$ cat config.mk
export PLATFORM = ihp-sg13g2
export DESIGN_NAME = ifetch_queue_flat
export DESIGN_NICKNAME = d
export VERILOG_FILES = /design/src/rtl/ifetch_queue_pkg.sv /design/src/rtl/ifetch_queue_if.sv /design/src/rtl/ifetch_queue_fifo.sv /design/src/rtl/ifetch_queue.sv /design/src/flat_wrapper.sv
export SDC_FILE = /design/constraint.sdc
export NUM_CORES = 1
export LEC_CHECK = 0
export ABC_AREA = 1
export BUFFER_PORTS_ARGS = -buffer_cell sg13g2_buf_2
export CAP_MARGIN = 20
export CELL_PAD_IN_SITES_DETAIL_PLACEMENT = 1
export CELL_PAD_IN_SITES_GLOBAL_PLACEMENT = 1
export CORE_UTILIZATION = 47
export CTS_CLUSTER_DIAMETER = 60
export DETAILED_ROUTE_END_ITERATION = 8
export PLACE_DENSITY = 0.87
export SLEW_MARGIN = 0
export SYNTH_ARGS = -nofsm -noshare
export SYNTH_HDL_FRONTEND = slang
export SYNTH_HIERARCHICAL = 1
export SYNTH_SLANG_ARGS = --single-unit
$ cat constraint.sdc
create_clock -name clk -period 1.8 [get_ports clk]
set_clock_uncertainty 0.1 [all_clocks]
set_input_delay 0.27 -clock clk [delete_from_list [all_inputs] [get_ports clk]]
set_output_delay 0.27 -clock clk [all_outputs]
set_load 0.05 [all_outputs]
$ cat src/rtl/ifetch_queue_pkg.sv
// Shared types for the instruction-fetch queue: FIFO entry layout,
// request FSM states and the datapath width.
package ifetch_queue_pkg;
  localparam int XLEN = 32;

  typedef struct packed {
    logic [XLEN-1:0] addr;
    logic [XLEN-1:0] instr;
  } fetch_entry_t;

  typedef enum logic [1:0] {
    IDLE,
    WAIT,
    DROP
  } fetch_state_t;
endpackage

$ cat src/rtl/ifetch_queue_if.sv
// Bundle of the PC input, instruction-memory bus and decode handshake seen by the fetch queue.
// master is the fetch queue's view; slave is the surrounding pipeline/memory.
interface ifetch_queue_if;
  import ifetch_queue_pkg::*;

  logic [XLEN-1:0] pc_i;
  logic            pc_valid_i;
  logic            mispred;
  logic            stall_o;
  logic            imem_req;
  logic [XLEN-1:0] imem_addr;
  logic            imem_ack;
  logic [XLEN-1:0] imem_rdata;
  logic            valid_o;
  logic            ready_i;
  logic [XLEN-1:0] addr_o;
  logic [XLEN-1:0] instr_o;

  modport master (
    input  pc_i, pc_valid_i, mispred, imem_ack, imem_rdata, ready_i,
    output stall_o, imem_req, imem_addr, valid_o, addr_o, instr_o
  );

  modport slave (
    output pc_i, pc_valid_i, mispred, imem_ack, imem_rdata, ready_i,
    input  stall_o, imem_req, imem_addr, valid_o, addr_o, instr_o
  );
endinterface

$ cat src/rtl/ifetch_queue_fifo.sv
// Synchronous FIFO of fetch entries with flush; the head entry is held in a register
// so the decode-facing outputs come straight from flops.
module ifetch_queue_fifo
  import ifetch_queue_pkg::*;
#(
  parameter int  DEPTH = 4,
  localparam int PW    = $clog2(DEPTH),
  localparam int CW    = $clog2(DEPTH + 1)
) (
  input  logic         clk,
  input  logic         rst,
  input  logic         push,
  input  fetch_entry_t push_data,
  input  logic         pop,
  input  logic         flush,
  output fetch_entry_t head,
  output logic         head_valid,
  output logic [CW-1:0] count
);

  fetch_entry_t  mem [DEPTH];
  logic [PW-1:0] rd_ptr_reg, rd_ptr_next;
  logic [PW-1:0] wr_ptr_reg, wr_ptr_next;
  logic [CW-1:0] count_reg, count_next;
  fetch_entry_t  head_reg, head_next;
  logic          do_push, do_pop, empty_after_pop;

  always_comb begin
    do_pop          = pop && (count_reg != '0) && !flush;
    do_push         = push && !flush && ((count_reg != CW'(DEPTH)) || do_pop);
    empty_after_pop = (count_reg == CW'(do_pop));
    rd_ptr_next     = rd_ptr_reg + PW'(do_pop);
    wr_ptr_next     = wr_ptr_reg + PW'(do_push);
    count_next      = count_reg + CW'(do_push) - CW'(do_pop);
    head_next       = head_reg;
    if (flush) begin
      rd_ptr_next = '0;
      wr_ptr_next = '0;
      count_next  = '0;
    end else if (count_next != '0) begin
      // A push into an otherwise-empty queue bypasses the array straight into the head
      head_next = (do_push && empty_after_pop) ? push_data : mem[rd_ptr_next];
    end
  end

  always_ff @(posedge clk or negedge rst) begin
    if (!rst) begin
      rd_ptr_reg <= '0;
      wr_ptr_reg <= '0;
      count_reg  <= '0;
      head_reg   <= '0;
    end else begin
      rd_ptr_reg <= rd_ptr_next;
      wr_ptr_reg <= wr_ptr_next;
      count_reg  <= count_next;
      head_reg   <= head_next;
    end
  end

  always_ff @(posedge clk) begin
    if (do_push) begin
      mem[wr_ptr_reg] <= push_data;
    end
  end

  assign head       = head_reg;
  assign head_valid = (count_reg != '0);
  assign count      = count_reg;

endmodule

$ cat src/rtl/ifetch_queue.sv
// Fetch stage: turns accepted PCs into instruction-memory reads and queues the
// {addr, instr} results for decode; a mispredict discards everything buffered or in flight.
module ifetch_queue
  import ifetch_queue_pkg::*;
#(
  parameter int DEPTH = 4
) (
  input logic           clk,
  input logic           rst,
  ifetch_queue_if.master bus
);

  localparam int CW = $clog2(DEPTH + 1);

  fetch_state_t    state_reg, state_next;
  logic [XLEN-1:0] addr_reg, addr_next;
  logic [CW-1:0]   count;
  logic            inflight, credit, accept, push;
  fetch_entry_t    push_data, head;
  logic            head_valid;

  always_comb begin
    inflight = (state_reg != IDLE);
    // The outstanding read already owns a slot, so its ack can never find the queue full
    credit   = (32'(count) + 32'(inflight)) < DEPTH;
    accept   = bus.pc_valid_i && !bus.mispred && credit &&
               ((state_reg == IDLE) || ((state_reg == WAIT) && bus.imem_ack));
    push     = (state_reg == WAIT) && bus.imem_ack && !bus.mispred;

    state_next = state_reg;
    addr_next  = addr_reg;
    case (state_reg)
      IDLE: begin
        if (accept) begin
          state_next = WAIT;
          addr_next  = bus.pc_i;
        end
      end
      WAIT: begin
        if (bus.mispred) begin
          state_next = bus.imem_ack ? IDLE : DROP;
        end else if (bus.imem_ack) begin
          if (accept) begin
            addr_next = bus.pc_i;
          end else begin
            state_next = IDLE;
          end
        end
      end
      DROP: begin
        if (bus.imem_ack) begin
          state_next = IDLE;
        end
      end
      default: state_next = IDLE;
    endcase
  end

  always_ff @(posedge clk or negedge rst) begin
    if (!rst) begin
      state_reg <= IDLE;
      addr_reg  <= '0;
    end else begin
      state_reg <= state_next;
      addr_reg  <= addr_next;
    end
  end

  assign push_data = '{addr: addr_reg, instr: bus.imem_rdata};

  ifetch_queue_fifo #(.DEPTH(DEPTH)) u_fifo (
    .clk       (clk),
    .rst       (rst),
    .push      (push),
    .push_data (push_data),
    .pop       (bus.ready_i),
    .flush     (bus.mispred),
    .head      (head),
    .head_valid(head_valid),
    .count     (count)
  );

  assign bus.stall_o   = bus.pc_valid_i && !accept && !bus.mispred;
  assign bus.imem_req  = inflight;
  assign bus.imem_addr = addr_reg;
  assign bus.valid_o   = head_valid;
  assign bus.addr_o    = head.addr;
  assign bus.instr_o   = head.instr;

endmodule

$ cat src/flat_wrapper.sv
// flat-port wrapper written by rule: the top's interface ports become plain ports
module ifetch_queue_flat import ifetch_queue_pkg::*;
#(
  parameter int DEPTH = 4
)
  (clk, rst, bus_pc_i, bus_pc_valid_i, bus_mispred, bus_imem_ack, bus_imem_rdata, bus_ready_i, bus_stall_o, bus_imem_req, bus_imem_addr, bus_valid_o, bus_addr_o, bus_instr_o);
  ifetch_queue_if bus_i ();
  input logic clk;
  input logic rst;
  input wire logic [$bits(bus_i.pc_i)-1:0] bus_pc_i;
  input wire logic [$bits(bus_i.pc_valid_i)-1:0] bus_pc_valid_i;
  input wire logic [$bits(bus_i.mispred)-1:0] bus_mispred;
  input wire logic [$bits(bus_i.imem_ack)-1:0] bus_imem_ack;
  input wire logic [$bits(bus_i.imem_rdata)-1:0] bus_imem_rdata;
  input wire logic [$bits(bus_i.ready_i)-1:0] bus_ready_i;
  output wire logic [$bits(bus_i.stall_o)-1:0] bus_stall_o;
  output wire logic [$bits(bus_i.imem_req)-1:0] bus_imem_req;
  output wire logic [$bits(bus_i.imem_addr)-1:0] bus_imem_addr;
  output wire logic [$bits(bus_i.valid_o)-1:0] bus_valid_o;
  output wire logic [$bits(bus_i.addr_o)-1:0] bus_addr_o;
  output wire logic [$bits(bus_i.instr_o)-1:0] bus_instr_o;
  assign bus_i.pc_i = bus_pc_i;
  assign bus_i.pc_valid_i = bus_pc_valid_i;
  assign bus_i.mispred = bus_mispred;
  assign bus_i.imem_ack = bus_imem_ack;
  assign bus_i.imem_rdata = bus_imem_rdata;
  assign bus_i.ready_i = bus_ready_i;
  assign bus_stall_o = bus_i.stall_o;
  assign bus_imem_req = bus_i.imem_req;
  assign bus_imem_addr = bus_i.imem_addr;
  assign bus_valid_o = bus_i.valid_o;
  assign bus_addr_o = bus_i.addr_o;
  assign bus_instr_o = bus_i.instr_o;
  ifetch_queue #(.DEPTH(DEPTH)) u_core (.clk(clk), .rst(rst), .bus(bus_i));
endmodule
==> results of run 1 <==
[cell usage after synthesis]
| library cell | n | area share |
|---|---|---|
| buf_16 | 2 | 0.0029 |
| nor3_1 | 3 | 0.00087 |
| and2_1 | 2 | 0.00058 |
| nor2_2 | 2 | 0.00070 |
| inv_1 | 108 | 0.019 |
| xor2_1 | 2 | 0.00093 |
| o21ai_1 | 226 | 0.066 |
| nor3_2 | 2 | 0.0010 |
| nor2_1 | 72 | 0.017 |
| xnor2_1 | 2 | 0.00093 |
| nand2_1 | 550 | 0.13 |
| buf_8 | 19 | 0.014 |
| a21oi_2 | 1 | 0.00047 |
| dfrbpq_1 | 361 | 0.57 |
| nand2_2 | 76 | 0.027 |
| nand3_1 | 204 | 0.059 |
| nand2b_1 | 4 | 0.0012 |
| a21oi_1 | 193 | 0.056 |
| inv_2 | 3 | 0.00070 |
| inv_4 | 1 | 0.00035 |
| inv_8 | 1 | 0.00058 |
| buf_2 | 48 | 0.014 |
| buf_4 | 13 | 0.0061 |
| tiehi | 1 | 0.00023 |
| nor2b_1 | 1 | 0.00029 |
| buf_1 | 64 | 0.015 |
[where the power goes]
group	internal, mW	switching (mW)
clock	5.04	2.63
sequential	13.2	0.771
combinational	3.51	5.41
[cell type report]
type	instances	area (sq um)	share of cell area
sequential	361	17700	0.430
timing repair buffer	521	6600	0.160
tie	256	1860	0.0451
inverter	113	644	0.0157
multi-input combinational	1340	11500	0.278
clock inverter	9	67.1	0.00163
clock buffer	68	2840	0.0691
[what timing repair did]
item	in CTS	in global routing
setup buffers	3	32
pin swaps	3	28
hold endpoints to repair	32	0
gates resized for setup	13	125
hold buffers	32	0
gates cloned	0	0
setup endpoints to repair	129	187
[critical path: stages (launching register included)]
cell      delay (ps)
dfrbpq_1         210
nand2_2           80
nor3_2           100
inv_2             70
nor2_2           100
nand3_1          130
nand2_2           80
nand3_1          100
buf_1             90
nand3_1           60
nand3_1          110
buf_4            110
nand2_2           60
buf_8             90
buf_16            80
buf_1             70
nand2_2           70
nand2_2           50
[per-stage QoR]
| step | instance area (sq um) | worst slack, ps | std cells | total power [mW] |
|---|---|---|---|---|
| floorplan | 33000 | 143 | 2216 | 18.7 |
| finish | 41200 | -101 | 2668 | 30.6 |
| global route | 41200 | -188 | 2668 | 31.6 |
| CTS | 40000 | 1.49 | 2639 | 29.1 |
| global placement | 36500 | -64.9 | 2526 | 20.9 |
| detailed placement | 36500 | -306 | 2527 | 21.3 |
[layout by cell type, fill, tap and decap left out, types with 3 or more instances in the layout]
cell / n
nand2_1: 495
dfrbpq_1: 357
tiehi: 256
o21ai_1: 226
buf_2: 224
nand3_1: 204
a21oi_1: 187
buf_1: 141
nand2_2: 131
inv_1: 108
buf_8: 84
buf_16: 75
nor2_1: 71
buf_4: 33
dlygate4sd3_1: 32
inv_2: 10
a21oi_2: 7
nand2b_1: 4
dfrbpq_2: 4
inv_4: 3
nor2_2: 3
nor3_2: 3
[metal layers]
layer / vias up / part of all wire
Metal5: - / 0.00066
Metal3: 608 / 0.37
Metal4: 7 / 0.058
Metal1: 7849 / -
Metal2: 7787 / 0.57
[path summary, 6_finish.rpt]
kind                                               startpoint  slack (ps)  cells past startpoint                                    to
setup / recovery              u_core/state_reg[0]$_DFFE_PN0P_        -100                     17    u_core/u_fifo/head[55]$_DFFE_PN0P_
hold / removal                             bus_imem_rdata[24]          90                      3    u_core/u_fifo/mem[2][24]$_DFFE_PP_
hold reg to reg            u_core/u_fifo/mem[0][13]$_DFFE_PP_         190                      2    u_core/u_fifo/mem[0][13]$_DFFE_PP_
min in group asynchronous                                 rst         140                      1  u_core/bus.imem_addr[13]$_DFFE_PN0P_
setup reg to reg              u_core/state_reg[0]$_DFFE_PN0P_        -100                     17    u_core/u_fifo/head[55]$_DFFE_PN0P_
max in group asynchronous                                 rst         900                      3    u_core/u_fifo/head[26]$_DFFE_PN0P_
[logic make-up after synthesis]
group,synth area share
AOI/OAI and AO/OA,0.122
xor gates and xnor gates,0.00186
other,0.000233
buffers and inverters,0.0727
and+or+nand+nor,0.235
DFF,0.567
==> flow_summary.yaml, run 1 <==
grt:
  gr-total-overflow: 0
  grt_max_degree: 9
  antenna_found_initial: 1
  grt_pass1_wl_microns: 122000
  grtUsagemetal2: 0.328
  gr-usage-all-layers: 0.120
  grt_use_metal3: 0.162
  grt_pass1_vias: 16590
  top_usage_layer: "Metal2"
  use_metal4: 0.00635
clock_network:
  cts_tree: "done"
  clock_latency_ps: 350
  clock-sinks: 361
  root_buffer: "buf_8"
  cts_made_buffers: 58
  clockBufferDepth: 3
  path_clk_slew_ps: 30
  htree_levels: 3
yosys:
  syn_avg_cell_area_sq_um: 15.9
  ys_types: 26
  ys_ff_latch: 361
  yosysSeqAreaShare: 0.567
  netlist_instances: 1961
  yosysWarningCount: 5
  syn_area_sq_um: 31200
worst_hold_path:
  hp-class: "in -> reg"
sta:
  setup_slack_ps: -101
  worstMarginPinSlew_ps: 353
  fin_hold_ws_ps: 87.9
  fin_setup_tns_ps: -3790
  hold_viol_final: 0
  period_needed_ps: 1900
  final_max_slew_viol_count: 0
  min_period_over_period: 1.06
  setup_viol_count_final: 66
  rsz0062_at_grt: "yes"
  fmaxAchievable_mhz: 526
  drv_fanout: 0
  maxSlewHeadroom: 0.859
worst_setup_path:
  crit_path_end_kind: "register"
  cp-start-kind: "register"
  crit_type: "reg -> reg"
  path_max_fanout: 7
  required_ps: 1910
  arrival_ps: 2020
route:
  routed_via_density: 6.09
  via_count: 16251
  drt_wl_total_microns: 84200
  route.metal4.wl_microns: 4910
  first_pass_iters: 5
  metal2_length_microns: 48000
  wl_metal3_microns: 31300
  wire_per_inst_microns: 31.6
  drc: 0
  drtIter0Drc: 1131
  drtAntennaViolNets: 0
placed_design:
  dpl.hpwl_microns: 54400
  routabilityCongestion: 0.506
  portBuffers: 168
die:
  die_width_microns: 293
  die-area_sq_um: 85600
  taps: 0
  io_pins: 169
  initial_core_util: 0.479
  fp.dieH_microns: 293
  rows: 67
  core_sq_um: 65000
outcome:
  status: "finished with violations"
  violations: "negative setup slack"
power_and_ir_drop:
  pwr_density_cell_nw_per_um2: 743
  vdd_drop_max_v: 0.0129
  p_leak_nw: 1510
cells_and_area:
  drive_gt1_frac: 0.217
  antennaDiodeCount: 0
  fin_util: 0.633
  n_fill_cell: 4175
  nNetsFinal: 2721
  largest_reg_flops: 256
  synthToLayoutAreaGrowth_pct: 32.0
run:
  cap_violations: 0
No activity file was read; power rests on OpenSTA's default activity.
==> run 2: changes to the inputs <==
CORE_UTILIZATION = 48   (was 47)
CTS_BUF_LIST = sg13g2_buf_4 sg13g2_buf_8   (was unset)
PLACE_DENSITY = 0.89   (was 0.87)
==> run 2 against run 1 <==
  * The flow still finishes with violations (negative setup slack)
  * Design area down 4.1%
  * Non-clock buffer count up 21
  * Setup slack worse by 33 ps
  * Combinational power down 4.8%
  * Total power down 9.9%
  * Count of clock-buffer cells in the layout down 1
  * Wire length up 2.4%
  * Core utilization down 2.0 points
  * Sequential share of layout area up 1.8 points
  * Critical path depth down 1
  * Critical endpoint is now u_core/u_fifo/head[51]$_DFFE_PN0P_
==> flow_summary.yaml, run 2 (same netlist as run 1, synthesis figures left out) <==
outcome:
  status: "finished with violations"
  violations: "negative setup slack"
route:
  metal2_length_microns: 47700
  drtAntennaViolNets: 0
  wl_metal3_microns: 32000
  drt_wl_total_microns: 86300
  drc: 0
  routed_via_density: 6.19
  first_pass_iters: 5
  via_count: 16682
  route.metal4.wl_microns: 6610
  drtIter0Drc: 1360
  wire_per_inst_microns: 32.0
clock_network:
  cts_made_buffers: 59
  clockBufferDepth: 3
  cts_tree: "done"
  clock-sinks: 361
  clock_latency_ps: 320
  htree_levels: 3
  path_clk_slew_ps: 40
  root_buffer: "buf_8"
cells_and_area:
  n_fill_cell: 4279
  ff_latch_area_sq_um: 17700
  multi_input_area_sq_um: 11400
  final_common_cell: "nand2_1"
  nNetsFinal: 2743
  largest_reg_flops: 256
  synthToLayoutAreaGrowth_pct: 26.6
  final_cell_mix: "nand2_1, dfrbpq_1, tiehi, o21ai_1, buf_2"
  design_area_sq_um: 39500
  antennaDiodeCount: 0
  drive_gt1_frac: 0.201
placed_design:
  routabilityCongestion: 0.519
  placed_area_sq_um: 36300
  portBuffers: 168
  dpl.hpwl_microns: 57600
run:
  cap_violations: 0
worst_setup_path:
  r2r_slack_ps: -130
  crit_path_end_kind: "register"
  cp-start-kind: "register"
  arrival_ps: 2030
  worstReg2RegEnd: "u_core/u_fifo/head[51]$_DFFE_PN0P_"
  path_max_fanout: 8
  rr_worst_depth: 16
  rr_startpoint: "u_core/state_reg[1]$_DFFE_PN0P_"
  required_ps: 1900
  crit_type: "reg -> reg"
sta:
  hold_viol_final: 0
  fin_setup_tns_ps: -6190
  period_needed_ps: 1930
  final_max_slew_viol_count: 0
  maxSlewHeadroom: 0.879
  setup_slack_ps: -134
  setup_viol_count_final: 65
  min_period_over_period: 1.07
  worstMarginPinSlew_ps: 303
  fmaxAchievable_mhz: 517
  drv_fanout: 0
  rsz0062_at_grt: "yes"
die:
  rows: 67
  fp.dieH_microns: 290
  core_sq_um: 64400
  io_pins: 169
  die-area_sq_um: 84000
  die_width_microns: 290
  taps: 0
  initial_core_util: 0.484
power_and_ir_drop:
  pwr_density_cell_nw_per_um2: 698
  vdd_drop_max_v: 0.0111
  p_leak_nw: 1500
grt:
  gr-total-overflow: 0
  gr-usage-all-layers: 0.119
  grt_max_degree: 9
  antenna_found_initial: 1
  grt_pass1_vias: 16354
  grt_pass1_wl_microns: 119000
worst_hold_path:
  hold_start: "bus_pc_i[26]"
  whs_endpoint: "u_core/bus.imem_addr[26]$_DFFE_PN0P_"
  hp-class: "in -> reg"
  hold_path_depth: 3
run 2: final cells by class:
| cell class | count | share of cell area |
|---|---|---|
| Tie cell | 256 | 0.0471 |
| Clock inverter | 14 | 0.00285 |
| Timing Repair Buffer | 542 | 0.156 |
| Clock buffer | 67 | 0.0400 |
| Inverter | 113 | 0.0163 |
| Multi-Input combinational cell | 1340 | 0.290 |
| Sequential cell | 361 | 0.448 |
run 2: worst max path at each step:
stage / startpoint / end / slack, ps / cells past startpoint
finish: u_core/state_reg[1]$_DFFE_PN0P_ / u_core/u_fifo/head[51]$_DFFE_PN0P_ / -130 / 16
global route: u_core/state_reg[1]$_DFFE_PN0P_ / u_core/u_fifo/head[2]$_DFFE_PN0P_ / -240 / 16
CTS: u_core/state_reg[1]$_DFFE_PN0P_ / u_core/u_fifo/head[12]$_DFFE_PN0P_ / -3 / 15
detailed placement: bus_mispred / u_core/u_fifo/head[58]$_DFFE_PN0P_ / -270 / 14
global placement: bus_mispred / u_core/u_fifo/head[17]$_DFFE_PN0P_ / -70 / 16
floorplan: u_core/state_reg[0]$_DFFE_PN0P_ / bus_stall_o / 140 / 7
run 2: critical path: stages (launching register included):
cell and delay, ps:
dfrbpq_2 200, inv_2 40, nand2_2 60, nor3_2 40
inv_2 40, nand3_1 180, buf_2 150, nand2_2 60
nand3_1 160, nand2_1 90, nand2_1 70, nand3_1 100
buf_4 150, buf_16 100, buf_16 80, nand3_1 120
nand2_2 60
run 2: what timing repair did:
action	CTS	global route
pin swaps	12	53
gates resized for setup	32	97
gates cloned	0	0
endpoints found under the hold margin	15	5
hold buffers	15	5
setup endpoints to repair	119	234
setup buffers	5	38
run 2: metal layers:
| layer | global-route usage | part of all wire |
|---|---|---|
| Metal5 | 0 | 0.00014 |
| Metal4 | 0.00566 | 0.077 |
| Metal3 | 0.162 | 0.37 |
| Metal2 | 0.327 | 0.55 |
run 2: stage by stage:
stage | utilization | power (mW) | setup slack (ps) | instances | hold slack, ps
finish | 0.613 | 27.5 | -134 | 2693 | 32.0
global route | 0.613 | 28.5 | -239 | 2693 | -14.3
CTS | 0.597 | 26.4 | -3.18 | 2651 | 0.339
detailed placement | 0.564 | 21.3 | -268 | 2550 | 181
global placement | 0.564 | 20.9 | -69.2 | 2547 | 177
floorplan | - | 18.7 | 143 | 2216 | 168
run 2: power by group:
group          total, mW  switching (mW)  internal, mW
logic               8.50            5.35          3.16
registers           14.0           0.807          13.2
clock network       5.06            2.27          2.78
==> run 3: changes to the inputs <==
clock period = 2.1 ns   (was 1.8 ns; I/O delays follow)
==> run 3 against run 2 <==
  * The run now ends clean
  * Worst hold slack better by 43 ps
  * Core utilization shrank 4.2 points
  * First-iteration DRC count decreased by 42%
  * Non-clock buffer count decreased by 102
  * Sequential power down 15%
  * Cell count down 4.3%
  * Critical path type unchanged
  * Critical endpoint is now u_core/u_fifo/head[46]$_DFFE_PN0P_
  * Largest power group unchanged
==> flow_summary.yaml, run 3 (same netlist as run 1, synthesis figures left out) <==
power_and_ir_drop:
  p_leak_nw: 1620
  pwr_density_cell_nw_per_um2: 587
  power.total_mw: 21.6
  vdd_drop_max_v: 0.0128
sta:
  fmaxAchievable_mhz: 519
  fin_setup_tns_ps: 0
  min_period_over_period: 0.918
  setup_viol_count_final: 0
  final_max_slew_viol_count: 0
  period_needed_ps: 1930
  worstMarginPinSlew_ps: 246
  maxSlewHeadroom: 0.902
  hold_viol_final: 0
  rsz0062_at_grt: "no"
  drv_fanout: 0
die:
  taps: 0
  core_sq_um: 64400
  fp.dieH_microns: 290
  initial_core_util: 0.484
  rows: 67
  die-area_sq_um: 84000
  io_pins: 169
  die_width_microns: 290
cells_and_area:
  nNetsFinal: 2639
  final_cell_mix: "nand2_1, dfrbpq_1, tiehi, o21ai_1, buf_2"
  largest_reg_flops: 256
  n_fill_cell: 4489
  design_area_sq_um: 36800
  drive_gt1_frac: 0.153
  synthToLayoutAreaGrowth_pct: 17.9
  fin_util: 0.570
  final_common_cell: "nand2_1"
  antennaDiodeCount: 0
placed_design:
  dpl.hpwl_microns: 53900
  placed_area_sq_um: 35300
  portBuffers: 168
  routabilityCongestion: 0.513
worst_setup_path:
  critical_path.max_stage_delay_ps: 210
  slowest_stage: "buf_1"
  rr_startpoint: "u_core/state_reg[1]$_DFFE_PN0P_"
  crit_type: "reg -> reg"
  crit_path_end_kind: "register"
  cp-start-kind: "register"
  required_ps: 2180
  arrival_ps: 2010
  r2r_slack_ps: 170
  rr_worst_depth: 14
  cp_cell_sequence: "inv_2, nand2_2, nor3_1, inv_1, nor2_1, nand3_1, nand2_1, nand2_2, xnor2_1, a21oi_2, buf_1, buf_1, nand3_1, nand2_1"
  path_max_fanout: 8
  worstReg2RegEnd: "u_core/u_fifo/head[46]$_DFFE_PN0P_"
clock_network:
  cts_made_buffers: 57
  root_buffer: "buf_8"
  clockBufferDepth: 3
  clock_latency_ps: 300
  clock-sinks: 361
  path_clk_slew_ps: 30
  cts_tree: "done"
  htree_levels: 3
  postCtsHoldBufs: 0
grt:
  grt_pass1_wl_microns: 109000
  grt_max_degree: 9
  gr-total-overflow: 0
  gr-usage-all-layers: 0.107
  antenna_found_initial: 1
  grt_pass1_vias: 15503
route:
  wl_metal3_microns: 27900
  via_count: 14862
  drtIter0Drc: 785
  routed_via_density: 5.76
  first_pass_iters: 5
  drtAntennaViolNets: 0
  wire_per_inst_microns: 27.2
  route.metal4.wl_microns: 1980
  metal2_length_microns: 40100
  drt_wl_total_microns: 70000
  drc: 0
worst_hold_path:
  hold_start: "bus_pc_i[23]"
  hp-class: "in -> reg"
  whs_endpoint: "u_core/bus.imem_addr[23]$_DFFE_PN0P_"
  hold_path_depth: 3
run:
  cap_violations: 0
outcome:
  status: "complete, no violations"
-- run 3: cell types whose count changed in the layout (fill, tap and decap cells not counted), sizes merged --
cell / change
inv: -4
dlygate4sd3: -20
buf: -91
-- run 3: report_power, final --
| group | internal, mW | switching (mW) |
|---|---|---|
| sequential | 11.3 | 0.627 |
| clock | 2.06 | 1.75 |
| combinational | 1.84 | 4.02 |
| total | 15.2 | 6.40 |
-- run 3: area by class of cell --
type	count	area [sq um]	share of cell area
inverter	113	639	0.0174
sequential	361	17700	0.481
timing repair buffer	440	3910	0.106
clock buffer	58	1370	0.0372
tie	256	1860	0.0506
multi-input combinational	1340	11200	0.305
clock inverter	10	76.2	0.00207
-- run 3: metrics by stage --
step | worst slack [ps] | hold slack (ps) | instances
2_1_floorplan | 398 | 168 | 2216
3_3_place_gp | 89.4 | 177 | 2510
3_5_place_dp | -13.4 | 181 | 2510
4_1_cts | 141 | 43.9 | 2578
5_1_grt | 6.00 | 32.3 | 2578
6_report | 173 | 75.2 | 2578
-- run 3: how the worst max path moves through the flow --
stage,from,to
2_1_floorplan,u_core/state_reg[0]$_DFFE_PN0P_,bus_stall_o
3_3_place_gp,bus_mispred,u_core/u_fifo/mem[1][34]$_DFFE_PP_
3_5_place_dp,bus_imem_ack,u_core/u_fifo/head[46]$_DFFE_PN0P_
4_1_cts,u_core/state_reg[1]$_DFFE_PN0P_,u_core/u_fifo/mem[1][46]$_DFFE_PP_
5_1_grt,u_core/state_reg[1]$_DFFE_PN0P_,u_core/u_fifo/head[48]$_DFFE_PN0P_
6_report,u_core/state_reg[1]$_DFFE_PN0P_,u_core/u_fifo/head[46]$_DFFE_PN0P_
-- run 3: worst max-delay path, delay by kind of cell, from the launching register on --
family	cells	cell delay, ps
buffers and inverters	4	530
AOI/OAI and AO/OA	1	140
DFF	1	190
and+or+nand+nor	8	720
xor gates and xnor gates	1	140
-- run 3: metal layers --
layer	up-vias	share of wire	track usage
Metal1	7649	-	-
Metal4	5	0.028	0.00127
Metal2	6908	0.57	0.289
Metal3	300	0.40	0.154
Metal5	-	0.00030	0
-- run 3: repair_timing --
action,CTS,global route
endpoints found under the setup margin,0,54
gates resized for setup,0,8
setup buffers,0,0
